$ cat config.mk
export PLATFORM = ihp-sg13g2
export DESIGN_NAME = alu_addsub_seq_flat
export DESIGN_NICKNAME = d
export VERILOG_FILES = /design/src/rtl/alu_pkg.sv /design/src/rtl/alu_addsub_seq_if.sv /design/src/rtl/alu_add_chunk.sv /design/src/rtl/alu_full_adder.sv /design/src/rtl/alu_addsub_seq.sv /design/src/flat_wrapper.sv
export SDC_FILE = /design/constraint.sdc
export NUM_CORES = 1
export LEC_CHECK = 0
export BUFFER_PORTS_ARGS = -buffer_cell sg13g2_buf_2
export CAP_MARGIN = 25
export CORE_MARGIN = 35
export CORE_UTILIZATION = 30
export CTS_CLUSTER_SIZE = 5
export DETAILED_ROUTE_END_ITERATION = 8
export GPL_ROUTABILITY_DRIVEN = 0
export HOLD_SLACK_MARGIN = 0.06
export SYNTH_ARGS = -nofsm -noshare
export SYNTH_HDL_FRONTEND = slang
export SYNTH_SLANG_ARGS = --single-unit
$ cat constraint.sdc
create_clock -name clk -period 2.55 [get_ports clk]
set_input_delay 0.3825 -clock clk [delete_from_list [all_inputs] [get_ports clk]]
set_output_delay 0.3825 -clock clk [all_outputs]
set_load 0.01 [all_outputs]
$ cat src/rtl/alu_pkg.sv
// Shared ALU definitions: sequencer state encoding and counter sizing helper.
package alu_pkg;

    typedef enum logic [1:0] {
        IDLE = 2'd0,
        RUN  = 2'd1,
        DONE = 2'd2
    } addsub_state_t;

    // A single-chunk datapath still needs a 1-bit counter to stay legal.
    function automatic int cnt_width(input int n);
        return (n > 1) ? $clog2(n) : 1;
    endfunction

endpackage

$ cat src/rtl/alu_addsub_seq_if.sv
// Operand/result handshake bundle for the sequential adder/subtractor.
interface alu_addsub_seq_if #(parameter int WIDTH = 32);
    logic             in_valid;
    logic             in_ready;
    logic [WIDTH-1:0] a;
    logic [WIDTH-1:0] b;
    logic             sub;
    logic             cin;
    logic             out_valid;
    logic             out_ready;
    logic [WIDTH-1:0] out;
    logic             carry;
    logic             overflow;
    logic             zero;

    modport master (
        output in_valid, a, b, sub, cin, out_ready,
        input  in_ready, out_valid, out, carry, overflow, zero
    );

    modport slave (
        input  in_valid, a, b, sub, cin, out_ready,
        output in_ready, out_valid, out, carry, overflow, zero
    );
endinterface

$ cat src/rtl/alu_add_chunk.sv
// CHUNK-bit ripple adder; also exposes the carry into its top bit for overflow.
module alu_add_chunk #(
    parameter int CHUNK = 8
) (
    input  logic [CHUNK-1:0] a,
    input  logic [CHUNK-1:0] b,
    input  logic             cin,
    output logic [CHUNK-1:0] sum,
    output logic             cout,
    output logic             c_msb_in
);
    logic [CHUNK:0] c;

    assign c[0] = cin;

    for (genvar i = 0; i < CHUNK; i++) begin : g_bit
        alu_full_adder u_fa (
            .a    (a[i]),
            .b    (b[i]),
            .cin  (c[i]),
            .sum  (sum[i]),
            .cout (c[i+1])
        );
    end

    assign cout     = c[CHUNK];
    assign c_msb_in = c[CHUNK-1];
endmodule

$ cat src/rtl/alu_full_adder.sv
// One-bit full-adder cell.
module alu_full_adder (
    input  logic a,
    input  logic b,
    input  logic cin,
    output logic sum,
    output logic cout
);
    assign sum  = a ^ b ^ cin;
    assign cout = (a & b) | (cin & (a ^ b));
endmodule

$ cat src/rtl/alu_addsub_seq.sv
// Multi-cycle WIDTH-bit add/subtract, one CHUNK-bit slice per clock, LSB slice first.
//
// state | meaning
// IDLE  | in_ready high, waiting for operands
// RUN   | one chunk summed per cycle, result shifted in from the top
// DONE  | out_valid high, result and flags held until out_ready
module alu_addsub_seq
    import alu_pkg::*;
#(
    parameter int WIDTH = 32,
    parameter int CHUNK = 8
) (
    input  logic                  clk,
    input  logic                  rst,
    alu_addsub_seq_if.slave       bus
);
    localparam int NCHUNK = WIDTH / CHUNK;
    localparam int CW     = cnt_width(NCHUNK);
    localparam logic [CW-1:0] LAST = CW'(NCHUNK - 1);

    addsub_state_t    state;
    logic [WIDTH-1:0] a_sr;
    logic [WIDTH-1:0] b_sr;
    logic [WIDTH-1:0] res;
    logic [WIDTH-1:0] res_next;
    logic [CW-1:0]    cnt;
    logic             cy;
    logic [CHUNK-1:0] sum;
    logic             c_out;
    logic             c_msb;
    logic             in_ready_r;
    logic             out_valid_r;
    logic             carry_r;
    logic             ovf_r;
    logic             zero_r;

    alu_add_chunk #(.CHUNK(CHUNK)) u_chunk (
        .a        (a_sr[CHUNK-1:0]),
        .b        (b_sr[CHUNK-1:0]),
        .cin      (cy),
        .sum      (sum),
        .cout     (c_out),
        .c_msb_in (c_msb)
    );

    if (NCHUNK == 1) begin : g_res_single
        assign res_next = sum;
    end else begin : g_res_shift
        assign res_next = {sum, res[WIDTH-1:CHUNK]};
    end

    always_ff @(posedge clk or posedge rst) begin
        if (rst) begin
            state       <= IDLE;
            a_sr        <= '0;
            b_sr        <= '0;
            res         <= '0;
            cnt         <= '0;
            cy          <= 1'b0;
            in_ready_r  <= 1'b1;
            out_valid_r <= 1'b0;
            carry_r     <= 1'b0;
            ovf_r       <= 1'b0;
            zero_r      <= 1'b0;
        end else begin
            case (state)
                IDLE: begin
                    if (bus.in_valid && in_ready_r) begin
                        a_sr       <= bus.a;
                        // Subtract is a + ~b + 1; cin is deliberately ignored here.
                        b_sr       <= bus.sub ? ~bus.b : bus.b;
                        cy         <= bus.sub | bus.cin;
                        cnt        <= '0;
                        in_ready_r <= 1'b0;
                        state      <= RUN;
                    end
                end
                RUN: begin
                    a_sr <= a_sr >> CHUNK;
                    b_sr <= b_sr >> CHUNK;
                    cy   <= c_out;
                    res  <= res_next;
                    cnt  <= cnt + CW'(1);
                    if (cnt == LAST) begin
                        carry_r     <= c_out;
                        ovf_r       <= c_msb ^ c_out;
                        zero_r      <= ~|res_next;
                        out_valid_r <= 1'b1;
                        state       <= DONE;
                    end
                end
                DONE: begin
                    // in_ready rises only on the next edge, so no same-cycle accept.
                    if (bus.out_ready) begin
                        out_valid_r <= 1'b0;
                        in_ready_r  <= 1'b1;
                        state       <= IDLE;
                    end
                end
                default: begin
                    out_valid_r <= 1'b0;
                    in_ready_r  <= 1'b1;
                    state       <= IDLE;
                end
            endcase
        end
    end

    assign bus.in_ready  = in_ready_r;
    assign bus.out_valid = out_valid_r;
    assign bus.out       = res;
    assign bus.carry     = carry_r;
    assign bus.overflow  = ovf_r;
    assign bus.zero      = zero_r;
endmodule
$ cat src/flat_wrapper.sv
// flat-port wrapper written by rule: the top's interface ports become plain ports
module alu_addsub_seq_flat import alu_pkg::*;
#(
    parameter int WIDTH = 32,
    parameter int CHUNK = 8
)
  (clk, rst, bus_in_valid, bus_a, bus_b, bus_sub, bus_cin, bus_out_ready, bus_in_ready, bus_out_valid, bus_out, bus_carry, bus_overflow, bus_zero);
  alu_addsub_seq_if #(.WIDTH(WIDTH)) bus_i ();
  input  logic clk;
  input  logic rst;
  input wire logic [$bits(bus_i.in_valid)-1:0] bus_in_valid;
  input wire logic [$bits(bus_i.a)-1:0] bus_a;
  input wire logic [$bits(bus_i.b)-1:0] bus_b;
  input wire logic [$bits(bus_i.sub)-1:0] bus_sub;
  input wire logic [$bits(bus_i.cin)-1:0] bus_cin;
  input wire logic [$bits(bus_i.out_ready)-1:0] bus_out_ready;
  output wire logic [$bits(bus_i.in_ready)-1:0] bus_in_ready;
  output wire logic [$bits(bus_i.out_valid)-1:0] bus_out_valid;
  output wire logic [$bits(bus_i.out)-1:0] bus_out;
  output wire logic [$bits(bus_i.carry)-1:0] bus_carry;
  output wire logic [$bits(bus_i.overflow)-1:0] bus_overflow;
  output wire logic [$bits(bus_i.zero)-1:0] bus_zero;
  assign bus_i.in_valid = bus_in_valid;
  assign bus_i.a = bus_a;
  assign bus_i.b = bus_b;
  assign bus_i.sub = bus_sub;
  assign bus_i.cin = bus_cin;
  assign bus_i.out_ready = bus_out_ready;
  assign bus_in_ready = bus_i.in_ready;
  assign bus_out_valid = bus_i.out_valid;
  assign bus_out = bus_i.out;
  assign bus_carry = bus_i.carry;
  assign bus_overflow = bus_i.overflow;
  assign bus_zero = bus_i.zero;
  alu_addsub_seq #(.WIDTH(WIDTH), .CHUNK(CHUNK)) u_core (.clk(clk), .rst(rst), .bus(bus_i));
endmodule
# ---- Yosys cells after proc, flatten, opt, wreduce, memory -nomap -nowiden
# Cells that the tools add are included.
dict set report classes {
  add_sub_neg 1
  n_eq_ne 6
  n_mux 19
  n_reduce_logical 10
  n_bitwise 45
}
# op n
set ops {}
lappend ops {{case mux 32 bit (2 select lines)} 2}
lappend ops {{2-to-1 mux 32 bit} 3}
lappend ops {{NOT 32 bit} 1}
lappend ops {{OR reduction 32 bit} 1}
lappend ops {{bitwise XOR 1 bit} 17}
lappend ops {{bitwise AND 1 bit} 16}
lappend ops {{OR 1 bit} 9}
lappend ops {{AND reduction 3 bit} 3}
lappend ops {{2-to-1 mux 2 bit} 4}
lappend ops {{case mux 1 bit (3 select lines)} 2}
lappend ops {{case mux 2 bit (3 select lines)} 1}
lappend ops {{2-to-1 mux 1 bit} 5}
lappend ops {{== test 2 bit, second input constant} 2}
lappend ops {{!= test 2 x 1 -> 1 bit, second input constant} 2}
lappend ops {{case mux 2 bit (2 select lines)} 1}
lappend ops {{AND reduction 2 bit} 2}
lappend ops {{adder 2 x 1 -> 2 bit, second input constant} 1}
lappend ops {{== test 2 x 1 -> 1 bit, second input constant} 1}
lappend ops {{zero test 2 bit} 1}
lappend ops {{!= test 2 bit, second input constant} 1}
lappend ops {{NOT 1 bit} 2}
lappend ops {{case mux 1 bit (2 select lines)} 1}
lappend ops {{nonzero test 2 bit} 1}
lappend ops {{logical AND 1 bit} 1}
lappend ops {{zero test 1 bit} 1}
dict set report word_totals {
  ff_bits 106
  output_inout_bits 37
  input_bits 70
  elab_cells 92
}

# ---- Depth between registers and ports, before layout
# Gate-level depths: netlist of the first run.
dict set report logic_depth {
  ltp_word 18
  ltp_mapped 9
  ltp_nobuf 7
}

# ---- Modules after synthesis
# A second synthesis of the first run with hierarchy kept.
dict set report hier_totals {
  cells_unflattened 435
  hier_area_um2 9462.5
}
# mod cells_per_inst area_each_um2 seq_area_each_um2 n_inst
set by_module_without_submodules {}
lappend by_module_without_submodules {alu_addsub_seq 395 9041.6 5192.8 1}
lappend by_module_without_submodules {alu_full_adder 5 52.6 0.0 8}

# ---- Worst setup path after synthesis of the first run
# OpenSTA, ideal clock, no wires.
dict set report synth_path {
  path_type {register to register}
  startpoint {reg u_core.b_sr[0]}
  endpoint {reg u_core.zero_r, in the netlist u_core.bus.zero}
  setup_time_ps 127
  path_stages_with_launch 9
  path_buffers 1
  t_arrival_ps 1169
  setup_slack_ps 1254
  cell_sequence {dfrbpq_1 buf_16 o21ai_1 a22oi_1 nor3_2 o21ai_1 mux2_1 or4_1 o21ai_1}
}
dict set report synth_between {
  elab_chain_len 18
  elab_cells_between_ends 26
}
# element line
set synth_lines {}
lappend synth_lines {{start, declared} alu_addsub_seq.sv:23} ;# logic [WIDTH-1:0] b_sr;
lappend synth_lines {{start signal, assigned} alu_addsub_seq.sv:71} ;# b_sr <= bus.sub ? ~bus.b : bus.b;
lappend synth_lines {{start signal, assigned} alu_addsub_seq.sv:80} ;# b_sr <= b_sr >> CHUNK;
lappend synth_lines {{bitwise XOR 1 bit} {alu_full_adder.sv:9, alu_full_adder.sv:10}}
lappend synth_lines {{bitwise AND 1 bit} alu_full_adder.sv:10} ;# assign cout = (a & b) | (cin & (a ^ b));
lappend synth_lines {{OR 1 bit} alu_full_adder.sv:10}
lappend synth_lines {{bitwise AND 1 bit} alu_full_adder.sv:10}
lappend synth_lines {{OR 1 bit} alu_full_adder.sv:10}
lappend synth_lines {{bitwise AND 1 bit} alu_full_adder.sv:10}
lappend synth_lines {{OR 1 bit} alu_full_adder.sv:10}
lappend synth_lines {{bitwise AND 1 bit} alu_full_adder.sv:10}
lappend synth_lines {{[2 not listed]} -}
lappend synth_lines {{OR 1 bit} alu_full_adder.sv:10}
lappend synth_lines {{bitwise AND 1 bit} alu_full_adder.sv:10}
lappend synth_lines {{OR 1 bit} alu_full_adder.sv:10}
lappend synth_lines {{bitwise AND 1 bit} alu_full_adder.sv:10}
lappend synth_lines {{OR 1 bit} alu_full_adder.sv:10}
lappend synth_lines {{bitwise XOR 1 bit} alu_full_adder.sv:9} ;# assign sum = a ^ b ^ cin;
lappend synth_lines {{OR reduction 32 bit (*)} alu_addsub_seq.sv:87} ;# zero_r <= ~|res_next;
lappend synth_lines {{zero test 1 bit (*)} alu_addsub_seq.sv:87}
lappend synth_lines {{end signal, assigned} alu_addsub_seq.sv:87}
lappend synth_lines {{end, declared} alu_addsub_seq.sv:35} ;# logic zero_r;
# Mark *: on every way between the ends. The rest lies on a longest branch, timed or not.
# A chain may end at the register's enable or synchronous reset.

# ---- Worst setup path in the final report of the first run
dict set report layout_path {
  startpoint {reg u_core.a_sr[1]}
  endpoint {reg u_core.zero_r, in the netlist u_core.bus.zero}
}
dict set report layout_between {
  elab_chain_len 16
  elab_cells_between_ends 23
}
# element line
set layout_lines {}
lappend layout_lines {{start, declared} alu_addsub_seq.sv:22} ;# logic [WIDTH-1:0] a_sr;
lappend layout_lines {{start signal, assigned} alu_addsub_seq.sv:69} ;# a_sr <= bus.a;
lappend layout_lines {{start signal, assigned} alu_addsub_seq.sv:79} ;# a_sr <= a_sr >> CHUNK;
lappend layout_lines {{bitwise XOR 1 bit} {alu_full_adder.sv:9, alu_full_adder.sv:10}}
lappend layout_lines {{bitwise AND 1 bit} alu_full_adder.sv:10}
lappend layout_lines {{OR 1 bit} alu_full_adder.sv:10}
lappend layout_lines {{bitwise AND 1 bit} alu_full_adder.sv:10}
lappend layout_lines {{OR 1 bit} alu_full_adder.sv:10}
lappend layout_lines {{bitwise AND 1 bit} alu_full_adder.sv:10}
lappend layout_lines {{OR 1 bit} alu_full_adder.sv:10}
lappend layout_lines {{bitwise AND 1 bit} alu_full_adder.sv:10}
lappend layout_lines {{OR 1 bit} alu_full_adder.sv:10}
lappend layout_lines {{bitwise AND 1 bit} alu_full_adder.sv:10}
lappend layout_lines {{OR 1 bit} alu_full_adder.sv:10}
lappend layout_lines {{bitwise AND 1 bit} alu_full_adder.sv:10}
lappend layout_lines {{OR 1 bit} alu_full_adder.sv:10}
lappend layout_lines {{bitwise XOR 1 bit} alu_full_adder.sv:9}
lappend layout_lines {{OR reduction 32 bit (*)} alu_addsub_seq.sv:87}
lappend layout_lines {{zero test 1 bit (*)} alu_addsub_seq.sv:87}
# Marked as above.

==> results.md, run 1 <==
- Outcome: complete, but fails checks
- Failing checks: max-fanout violations
- RR Endpoint: u_core.bus.zero
- Int Power: ~5 mW
- CP arrival: 1730 ps
- Post-layout min period: 1550 ps
- Post-Syn Instances: between 500 and 600
- Final setup vio count: 0
- Fraction of final layout cells sized beyond drive strength 1: 0.173
- Switching power total: between 1.5 and 2 mW
- Clock power share: 0.209
- Die W: 253 microns
- Detailed placer's ending HPWL: 18,100 microns
- Required @ worst endpoint: 2730 ps
- Number of hold violations in the final report: 0
- Hold Path Sink: u_core.a_sr[26]
- Placed cell count: roughly 720
- Iteration-0 DRC Markers: around 210
- Grt total ovfl: 0
- Hold_sp: bus_a[26]
- Post-DR wirelength/cell: 29.6 microns
- R2R setup slack: about 1000 ps
- Routed WL: about 22,000 microns
- Clk slew on worst S/H paths: around 30 ps
- IO Port Bufs: 106
- Slew Limit Fails: 0
- Leak: 1350 nW
- Tap Cells: 0
- Gates resized, CTS repair: 0
- Syn nets: 661
- Worst rel slew slack: 0.835
- Drt via density: about 6.0
- Cell Area, Synth: 10,000 sq um
- Row count: 47
- Combinational Power Share: 0.266
- Crit path launch type: flip-flop
- CP endpoint kind: flip-flop
- Register share of total power: 0.525
- Clock sink total: 106
- Die Y: about 250 microns
- Slew of the pin with the lowest slew margin: 414 ps
- Post-DRT Antenna Nets: 0
- R2R Path Start: u_core.a_sr[1]
- First-pass detailed-route iteration total: 4
- Clock Latency Late Sink: 300 ps
- Most frequent cells in the layout: buf_2 (108), dfrbpq_1 (106), buf_1 (72), o21ai_1 (67), a21oi_1 (57)
- Synthesized flop and latch total: 106
- Maxcap violations: 0
- Max-fanout violation count: 1
- DRC viols: 0
- Vias: 4,471
- Max Fanout on Critical Path: 8
- Setup Buffers After CTS: 0
- Core Box Area: 32,400 sq um
- Inserted Clock Buffers: 17
- Crit path cell chain: nor2_1 > nor4_1 > o21ai_1 > a22oi_1 > nor4_1 > or4_1 > o21ai_1
- Root buffer cell: buf_8
- Cts hold-fix bufs: 0
- Crit share post-route: 0.608
- R2R cell count: 7
- PwrDens: 575 nW/um^2
- Vias in the first global route: 4,654
- Initial antenna violation count: 0
- Total number of yosys warnings: 1
- Skew final: 4.88 ps
- Number of H-tree levels: 4
- WHS Path Cells: 3
- Max incr delay on CP: 300 ps
- Starting Density: 0.309
- Worst hold path type: input pin to flip-flop
- Post-synthesis cell type count: 30
- Largest net degree at the start of global routing: 17
- Sw frac: 0.265
- Sum Neg Setup Slack: 0 ps
- GRT Overall Usage: 0.0453
- RSZ-0062 raised after global routing: no
- I/O pins: about 110
- Slowest stage cell, crit path: o21ai_1
- Layout Nets: 811
- Bufs on Longest Clock Path: 2
- Layout area overhead: 18.2%
- VDD IR max: 6.81 mV
- Die area: between 60,000 and 70,000 sq um
- Fmax: 645 MHz
- CTS tree: done
- Crit path kind: flip-flop to flip-flop
- Leading cell type in the layout, fill and taps excluded: buf_2
- Final cell count without fillers: around 750
- ANT cells: 0
- Mean post-synth cell area: 17.0 sq um
- Seq/Total Area, Yosys: 0.518
- First-pass GRT wire length: 32,900 microns
==> cell usage after synthesis (all sizes together) <==
master  count  share of area
buf        49          0.046
and4        3         0.0043
xnor2      32          0.046
nor2b       3         0.0027
a221oi      3         0.0043
nand3b      2         0.0025
nand3       9         0.0081
a22oi      43          0.047
or2         5         0.0045
nand2b      3         0.0027
xor2       12          0.017
nand4       2         0.0022
nor4        9         0.0098
nand2      51          0.037
and3        1         0.0013
or4         2         0.0029
and2       29          0.026
a21oi      57          0.052
nor2       39          0.029
dfrbpq    106           0.52
nor3        9         0.0089
inv        26          0.014
mux2       29          0.053
o21ai      67          0.061
==> worst max-delay path by stage <==
stage                                  to           start  slack [ps]
final                     u_core.bus.zero  u_core.a_sr[1]        1000
after global routing      u_core.bus.zero  u_core.a_sr[1]         840
after CTS                 u_core.bus.zero  u_core.a_sr[1]        1010
after detailed placement  u_core.a_sr[18]    bus_in_valid         960
after global placement     u_core.a_sr[9]    bus_in_valid         990
after floorplan            u_core.a_sr[0]             rst         140
==> cells by family after synthesis <==
| group | Yosys count | synth area share |
|---|---|---|
| AOI/OAI and AO/OA | 170 | 0.163 |
| xor gates and xnor gates | 44 | 0.0637 |
| buffers and inverters | 75 | 0.0599 |
| DFF | 106 | 0.518 |
| muxes | 29 | 0.0525 |
| and+or+nand+nor | 167 | 0.142 |
==> state kept, by name (all words and copies together) (netlist names) <==
name and cells:
u_core.bus.overflow 1, u_core.cy 1, u_core.bus.zero 1, u_core.bus.in_ready 1, u_core.bus.out_valid 1, u_core.bus.carry 1, u_core.state 2, u_core.cnt 2
u_core.a_sr 32, u_core.bus.out 32, u_core.b_sr 32
==> layer usage <==
metal,track usage,vias up,wire (microns)
Metal5,0,-,3
Metal1,-,2436,-
Metal4,0,4,299
Metal2,0.102,1967,11200
Metal3,0.0809,64,10500
==> critical path: cells and delay by family, from the launching register on <==
kind             cells  cell delay (ps)
AO/OA/AOI/OAI        3              500
flip-flops           1              260
AND/OR/NAND/NOR      4              670
==> final cells by class <==
cell class                 count  area, sq um
timing repair buffer         180         1500
clock inverter                 6         32.7
clock buffer                  17          749
sequential                   106         5190
multi-input combinational    410         4230
fill                        2086        20600
inverter                      26          142
==> power by group through the flow <==
stage               combinational [mW]  clock (mW)  sequential, mW
detailed placement                1.82           0            3.60
global placement                  1.79           0            3.59
floorplan                         1.36           0            3.50
global route                      2.02        1.52            3.65
CTS                               1.82        1.45            3.58
finish                            1.81        1.43            3.58
==> through the flow <==
step	total power, mW	setup WS (ps)	hold slack [ps]	instance area, sq um	util
global route	7.18	840	243	11800	0.366
detailed placement	5.42	960	272	11100	0.341
CTS	6.86	1010	234	11800	0.366
floorplan	4.86	138	263	10000	-
global placement	5.38	992	269	11100	0.341
finish	6.81	1000	261	11800	0.366
Note: power is estimated with default switching activity, not from simulation.
==> inputs of run 2 (changes only) <==
==> constraint.sdc (replaced) <==
create_clock -name clk -period 1.46 [get_ports clk]
set_input_delay 0.219 -clock clk [delete_from_list [all_inputs] [get_ports clk]]
set_output_delay 0.219 -clock clk [all_outputs]
set_load 0.01 [all_outputs]
==> run 2 against run 1 <==
- the run still ends with max-fanout violations unresolved
- global-route usage up 0.20 points
- cell area up 1.7%
- sequential share of layout area is 0.72 points lower
- maximum frequency rose by 15%
- core utilization up 0.61 points
- non-clock buffer count grew 14
- clock skew about the same
- critical path type unchanged
- power rose by 78%
- die area unchanged
- highest routed layer is now Metal4
==> results.md, run 2 (synthesized netlist as in run 1, its figures left out) <==
- Setup crit start: u_core.b_sr[1]
- Outcome: complete, but fails checks
- Initial antenna violation count: 0
- CP arrival: between 1500 and 2000 ps
- Leading cell type in the layout, fill and taps excluded: buf_2
- Skew final: 4.96 ps
- Slew of the pin with the lowest slew margin: 265 ps
- Fillers: 2,049
- GRT Overall Usage: 0.0473
- Tap Cells: 0
- Sum Neg Setup Slack: 0 ps
- Die Y: ~250 microns
- Max-fanout violation count: 1
- Required @ worst endpoint: ~1600 ps
- ANT cells: 0
- Fmax: 739 MHz
- Number of H-tree levels: 4
- Final cell count without fillers: 759
- Number of hold violations in the final report: 0
- First-pass GRT wire length: ~34,000 microns
- Drt via density: 6.08
- Failing checks: max-fanout violations
- Iteration-0 DRC Markers: 214
- Placed cell count: 733
- Uppermost layer routed: Metal4
- Routed length on Metal2: between 10,000 and 15,000 microns
- Starting Density: 0.309
- Routed WL: 23,000 microns
- Most frequent cells in the layout: buf_2 (120), dfrbpq_1 (106), buf_1 (69), o21ai_1 (67), a21oi_1 (56)
- VDD IR max: between 40 and 50 mV
- Post-DP Area: 11,200 sq um
- Max Fanout on Critical Path: 6
- Row count: 47
- CP endpoint kind: flip-flop
- Crit share post-route: 0.927
- First-pass detailed-route iteration total: 4
- Die area: 63,900 sq um
- Leak: roughly 1300 nW
- Worst hold path type: input pin to flip-flop
- Post-DR wirelength/cell: between 30 and 40 microns
- Clock Latency Late Sink: 300 ps
- Bufs on Longest Clock Path: 2
- Crit path launch type: flip-flop
- Hold_sp: bus_a[28]
- WHS: around 95 ps
- Metal3 routed WL: around 11,000 microns
- DRC viols: 0
- Detailed placer's ending HPWL: roughly 19,000 microns
- Layout area overhead: 20.2%
- Maxcap violations: 0
- Die W: 253 microns
- Clk slew on worst S/H paths: 30 ps
- I/O pins: 107
- RSZ-0062 raised after global routing: no
- Fraction of final layout cells sized beyond drive strength 1: 0.195
- Vias: 4,614
- Largest net degree at the start of global routing: 17
- PwrDens: around 1000 nW/um^2
- Core Box Area: 32,400 sq um
- Worst rel slew slack: 0.894
- Root buffer cell: buf_8
- CTS tree: done
- IO Port Bufs: ~110
- Grt total ovfl: 0
- R2R Path Start: u_core.b_sr[1]
- Crit path kind: flip-flop to flip-flop
- Routed wl Metal4: 410 microns
- Post-route cell area: about 12,000 sq um
- Clock sink total: around 110
- Inserted Clock Buffers: 17
- Post-layout min period: 1350 ps
- Final setup vio count: 0
- Vias in the first global route: 4,852
- Post-DRT Antenna Nets: 0
- Slew Limit Fails: 0
- Layout Nets: 825
-- run 2: cell type report --
type | count | area, sq um | area share
clock inverters | 6 | 32.7 | 0.00271
inverters | 26 | 143 | 0.0119
repair buffers | 194 | 1680 | 0.140
clock buffers | 17 | 749 | 0.0622
multi-input cells | 410 | 4250 | 0.352
flip-flops and latches | 106 | 5190 | 0.431
-- run 2: timing repair --
item | 4_1_cts | 5_1_grt
hold buffers | 0 | 1
endpoints found under the hold margin | 0 | 1
endpoints found under the setup margin | 0 | 3
resized for setup | 0 | 3
setup buffers | 0 | 2
-- run 2: path summary, 6_finish.rpt --
kind / endpoint / slack, ps / cells past startpoint
max: u_core.bus.zero / 110 / 8
min: u_core.a_sr[28] / 90 / 3
max reg2reg: u_core.bus.zero / 110 / 8
min reg2reg: u_core.a_sr[17] / 280 / 2
max in group asynchronous: u_core.bus.out[25] / 820 / 4
min in group asynchronous: u_core.bus.out[8] / 210 / 2
-- run 2: through the flow --
step | power, mW | util | setup slack, ps
after global placement | 9.56 | 0.346 | 140
after global routing | 12.8 | 0.372 | 2.52
final | 12.1 | 0.372 | 107
after detailed placement | 9.64 | 0.346 | 114
after floorplan | 8.47 | - | 105
after CTS | 12.2 | 0.370 | 101
-- run 2: critical path, stage by stage (launching register included) --
cell,delay (ps)
dfrbpq_1,210
buf_2,130
nand2_1,70
a22oi_1,110
nor3_2,80
o21ai_1,160
mux2_1,200
or4_1,200
o21ai_1,80
-- run 2: power by group --
| group | switching (mW) | total, mW | internal [mW] |
|---|---|---|---|
| registers | 0.635 | 6.24 | 5.60 |
| clock network | 0.845 | 2.50 | 1.65 |
| logic | 1.79 | 3.37 | 1.58 |
| total | 3.27 | 12.1 | 8.84 |
-- run 2: routing by layer --
layer | vias up | GRT usage
Metal5 | - | 0
Metal4 | 0 | 0.000726
Metal3 | 72 | 0.0832
Metal2 | 2079 | 0.107
Metal1 | 2463 | -
==> inputs of run 3 (changes only) <==
--- a/config.mk
+++ b/config.mk
@@ -9,10 +9,12 @@
 export CAP_MARGIN = 25
 export CORE_MARGIN = 35
 export CORE_UTILIZATION = 30
+export CTS_CLUSTER_DIAMETER = 30
 export CTS_CLUSTER_SIZE = 5
 export DETAILED_ROUTE_END_ITERATION = 8
 export GPL_ROUTABILITY_DRIVEN = 0
 export HOLD_SLACK_MARGIN = 0.06
+export RECOVER_POWER = 25
 export SYNTH_ARGS = -nofsm -noshare
 export SYNTH_HDL_FRONTEND = slang
 export SYNTH_SLANG_ARGS = --single-unit
==> run 3 against run 2 <==
- the run still ends with max-fanout violations unresolved
- non-clock buffer count is the same
- worst setup slack gained 1.1 ps
- core utilization shrank 0.078 points
- cell area shrank 0.21%
- maximum frequency is essentially flat
- global-route usage is the same
- sequential power is essentially flat
- critical endpoint unchanged
- power is essentially flat
- combinational power is essentially flat
- critical path depth is the same
==> results.md, run 3 (synthesized netlist as in run 1, its figures left out) <==
- R2R setup slack: around 110 ps
- Die Y: 253 microns
- Fraction of final layout cells sized beyond drive strength 1: 0.187
- VDD IR max: 42.8 mV
- Metal3 routed WL: 11,100 microns
- Post-layout min period: roughly 1400 ps
- Vias: approximately 4.6k
- Die area: 63,900 sq um
- Uppermost layer routed: Metal4
- Row count: 47
- GRT Overall Usage: 0.0473
- R2R cell count: 8
- Clock power share: 0.206
- Leading cell type in the layout, fill and taps excluded: buf_2
- First-pass detailed-route iteration total: 4
- Final core utilization: 0.371
- I/O pins: 107
- Clock sink total: about 110
- Starting Density: 0.309
- Hold_sp: bus_a[28]
- Post-DR wirelength/cell: 30.2 microns
- CP endpoint kind: flip-flop
- Number of hold violations in the final report: 0
- Placed cell count: about 730
- Final cell count without fillers: approximately 760
- Number of H-tree levels: 4
- Die W: 253 microns
- Fmax: 740 MHz
- Detailed placer's ending HPWL: 18,800 microns
- Routed length on Metal2: 11,400 microns
- Tap Cells: 0
- R2R Path Start: u_core.b_sr[1]
- Slew Limit Fails: 0
- Grt total ovfl: 0
- Most frequent cells in the layout: buf_2 (116), dfrbpq_1 (106), buf_1 (74), o21ai_1 (67), a21oi_1 (56)
- Core Box Area: roughly 32,000 sq um
- Slew of the pin with the lowest slew margin: 266 ps
- CP arrival: 1530 ps
- Crit path kind: flip-flop to flip-flop
- CTS tree: done
- Clk slew on worst S/H paths: around 30 ps
- DRC viols: 0
- Fillers: 2,050
- ANT cells: 0
- Inserted Clock Buffers: 17
- Post-DRT Antenna Nets: 0
- Sw frac: 0.270
- IO Port Bufs: 106
- Layout Nets: roughly 830
- Maxcap violations: 0
- Worst hold path type: input pin to flip-flop
- Leak: 1340 nW
- Largest net degree at the start of global routing: 17
- Final Power: 12.1 mW
- Required @ worst endpoint: 1630 ps
- Worst rel slew slack: 0.894
- PwrDens: 1010 nW/um^2
- Outcome: complete, but fails checks
- Root buffer cell: buf_8
- Int Power: 8.83 mW
- Register share of total power: 0.515
- Final setup vio count: 0
- Max Fanout on Critical Path: 6
- Crit share post-route: 0.926
- Iteration-0 DRC Markers: between 200 and 250
- Combinational Power Share: 0.278
- Routed WL: 22,900 microns
- Max-fanout violation count: 1
- Bufs on Longest Clock Path: 2
- First-pass GRT wire length: 34,300 microns
- Initial antenna violation count: 0
- RR Endpoint: u_core.bus.zero
- Sum Neg Setup Slack: 0 ps
- Routed wl Metal4: 495 microns
- Hold Path Sink: u_core.a_sr[28]
- Clock Latency Late Sink: 300 ps
- Failing checks: max-fanout violations
- Vias in the first global route: 4,852
- WHS Path Cells: 3
- RSZ-0062 raised after global routing: no
- Crit path launch type: flip-flop
- Switching power total: 3.26 mW
- Layout area overhead: 19.9%
- Drt via density: 6.09
- Skew final: ~5 ps
-- run 3: repair_timing --
action / CTS / global route
hold endpoints to repair: 0 / 1
hold buffers: 0 / 1
resized for setup: 0 / 3
setup endpoints to repair: 0 / 3
setup buffers: 0 / 2
-- run 3: worst max-delay path by stage --
stage,end,from,cells past startpoint,slack [ps]
2_1_floorplan,u_core.a_sr[0],rst,1,110
5_1_grt,u_core.bus.zero,u_core.b_sr[1],8,3
3_5_place_dp,u_core.bus.zero,u_core.b_sr[1],8,110
4_1_cts,u_core.bus.zero,u_core.b_sr[1],8,100
6_report,u_core.bus.zero,u_core.b_sr[1],8,110
3_3_place_gp,u_core.bus.zero,u_core.b_sr[1],7,140
-- run 3: cell type report --
class / count / area, sq um / area share
clock buffer: 17 / 749 / 0.0623
clock inverter: 6 / 32.7 / 0.00272
inverter: 26 / 142 / 0.0118
multi-input combinational: 410 / 4250 / 0.353
sequential: 106 / 5190 / 0.432
timing repair buffer: 194 / 1660 / 0.138
-- run 3: per-stage QoR --
step	area [sq um]	setup WS, ps	hold WS, ps
after floorplan	10000	105	263
final	12000	108	95.1
after global placement	11200	140	271
after global routing	12000	2.52	62.5
after detailed placement	11200	114	273
after CTS	12000	101	66.6
-- run 3: metal layers --
metal | global-route usage | vias to the layer above
Metal5 | 0 | -
Metal4 | 0.000726 | 0
Metal3 | 0.0832 | 73
Metal2 | 0.107 | 2086
Metal1 | - | 2464
-- run 3: worst max-delay path: stages (launching register included) --
cell and delay [ps]:
dfrbpq_1 210, buf_2 130, nand2_1 70, a22oi_1 110
nor3_2 80, o21ai_1 160, mux2_1 200, or4_1 200
o21ai_1 80
-- run 3: power by group through the flow --
stage / logic, mW / clock network [mW] / registers, mW
final: 3.37 / 2.50 / 6.23
after detailed placement: 3.36 / 0 / 6.28
after floorplan: 2.38 / 0 / 6.09
after CTS: 3.37 / 2.56 / 6.25
after global routing: 3.74 / 2.66 / 6.36
after global placement: 3.31 / 0 / 6.25
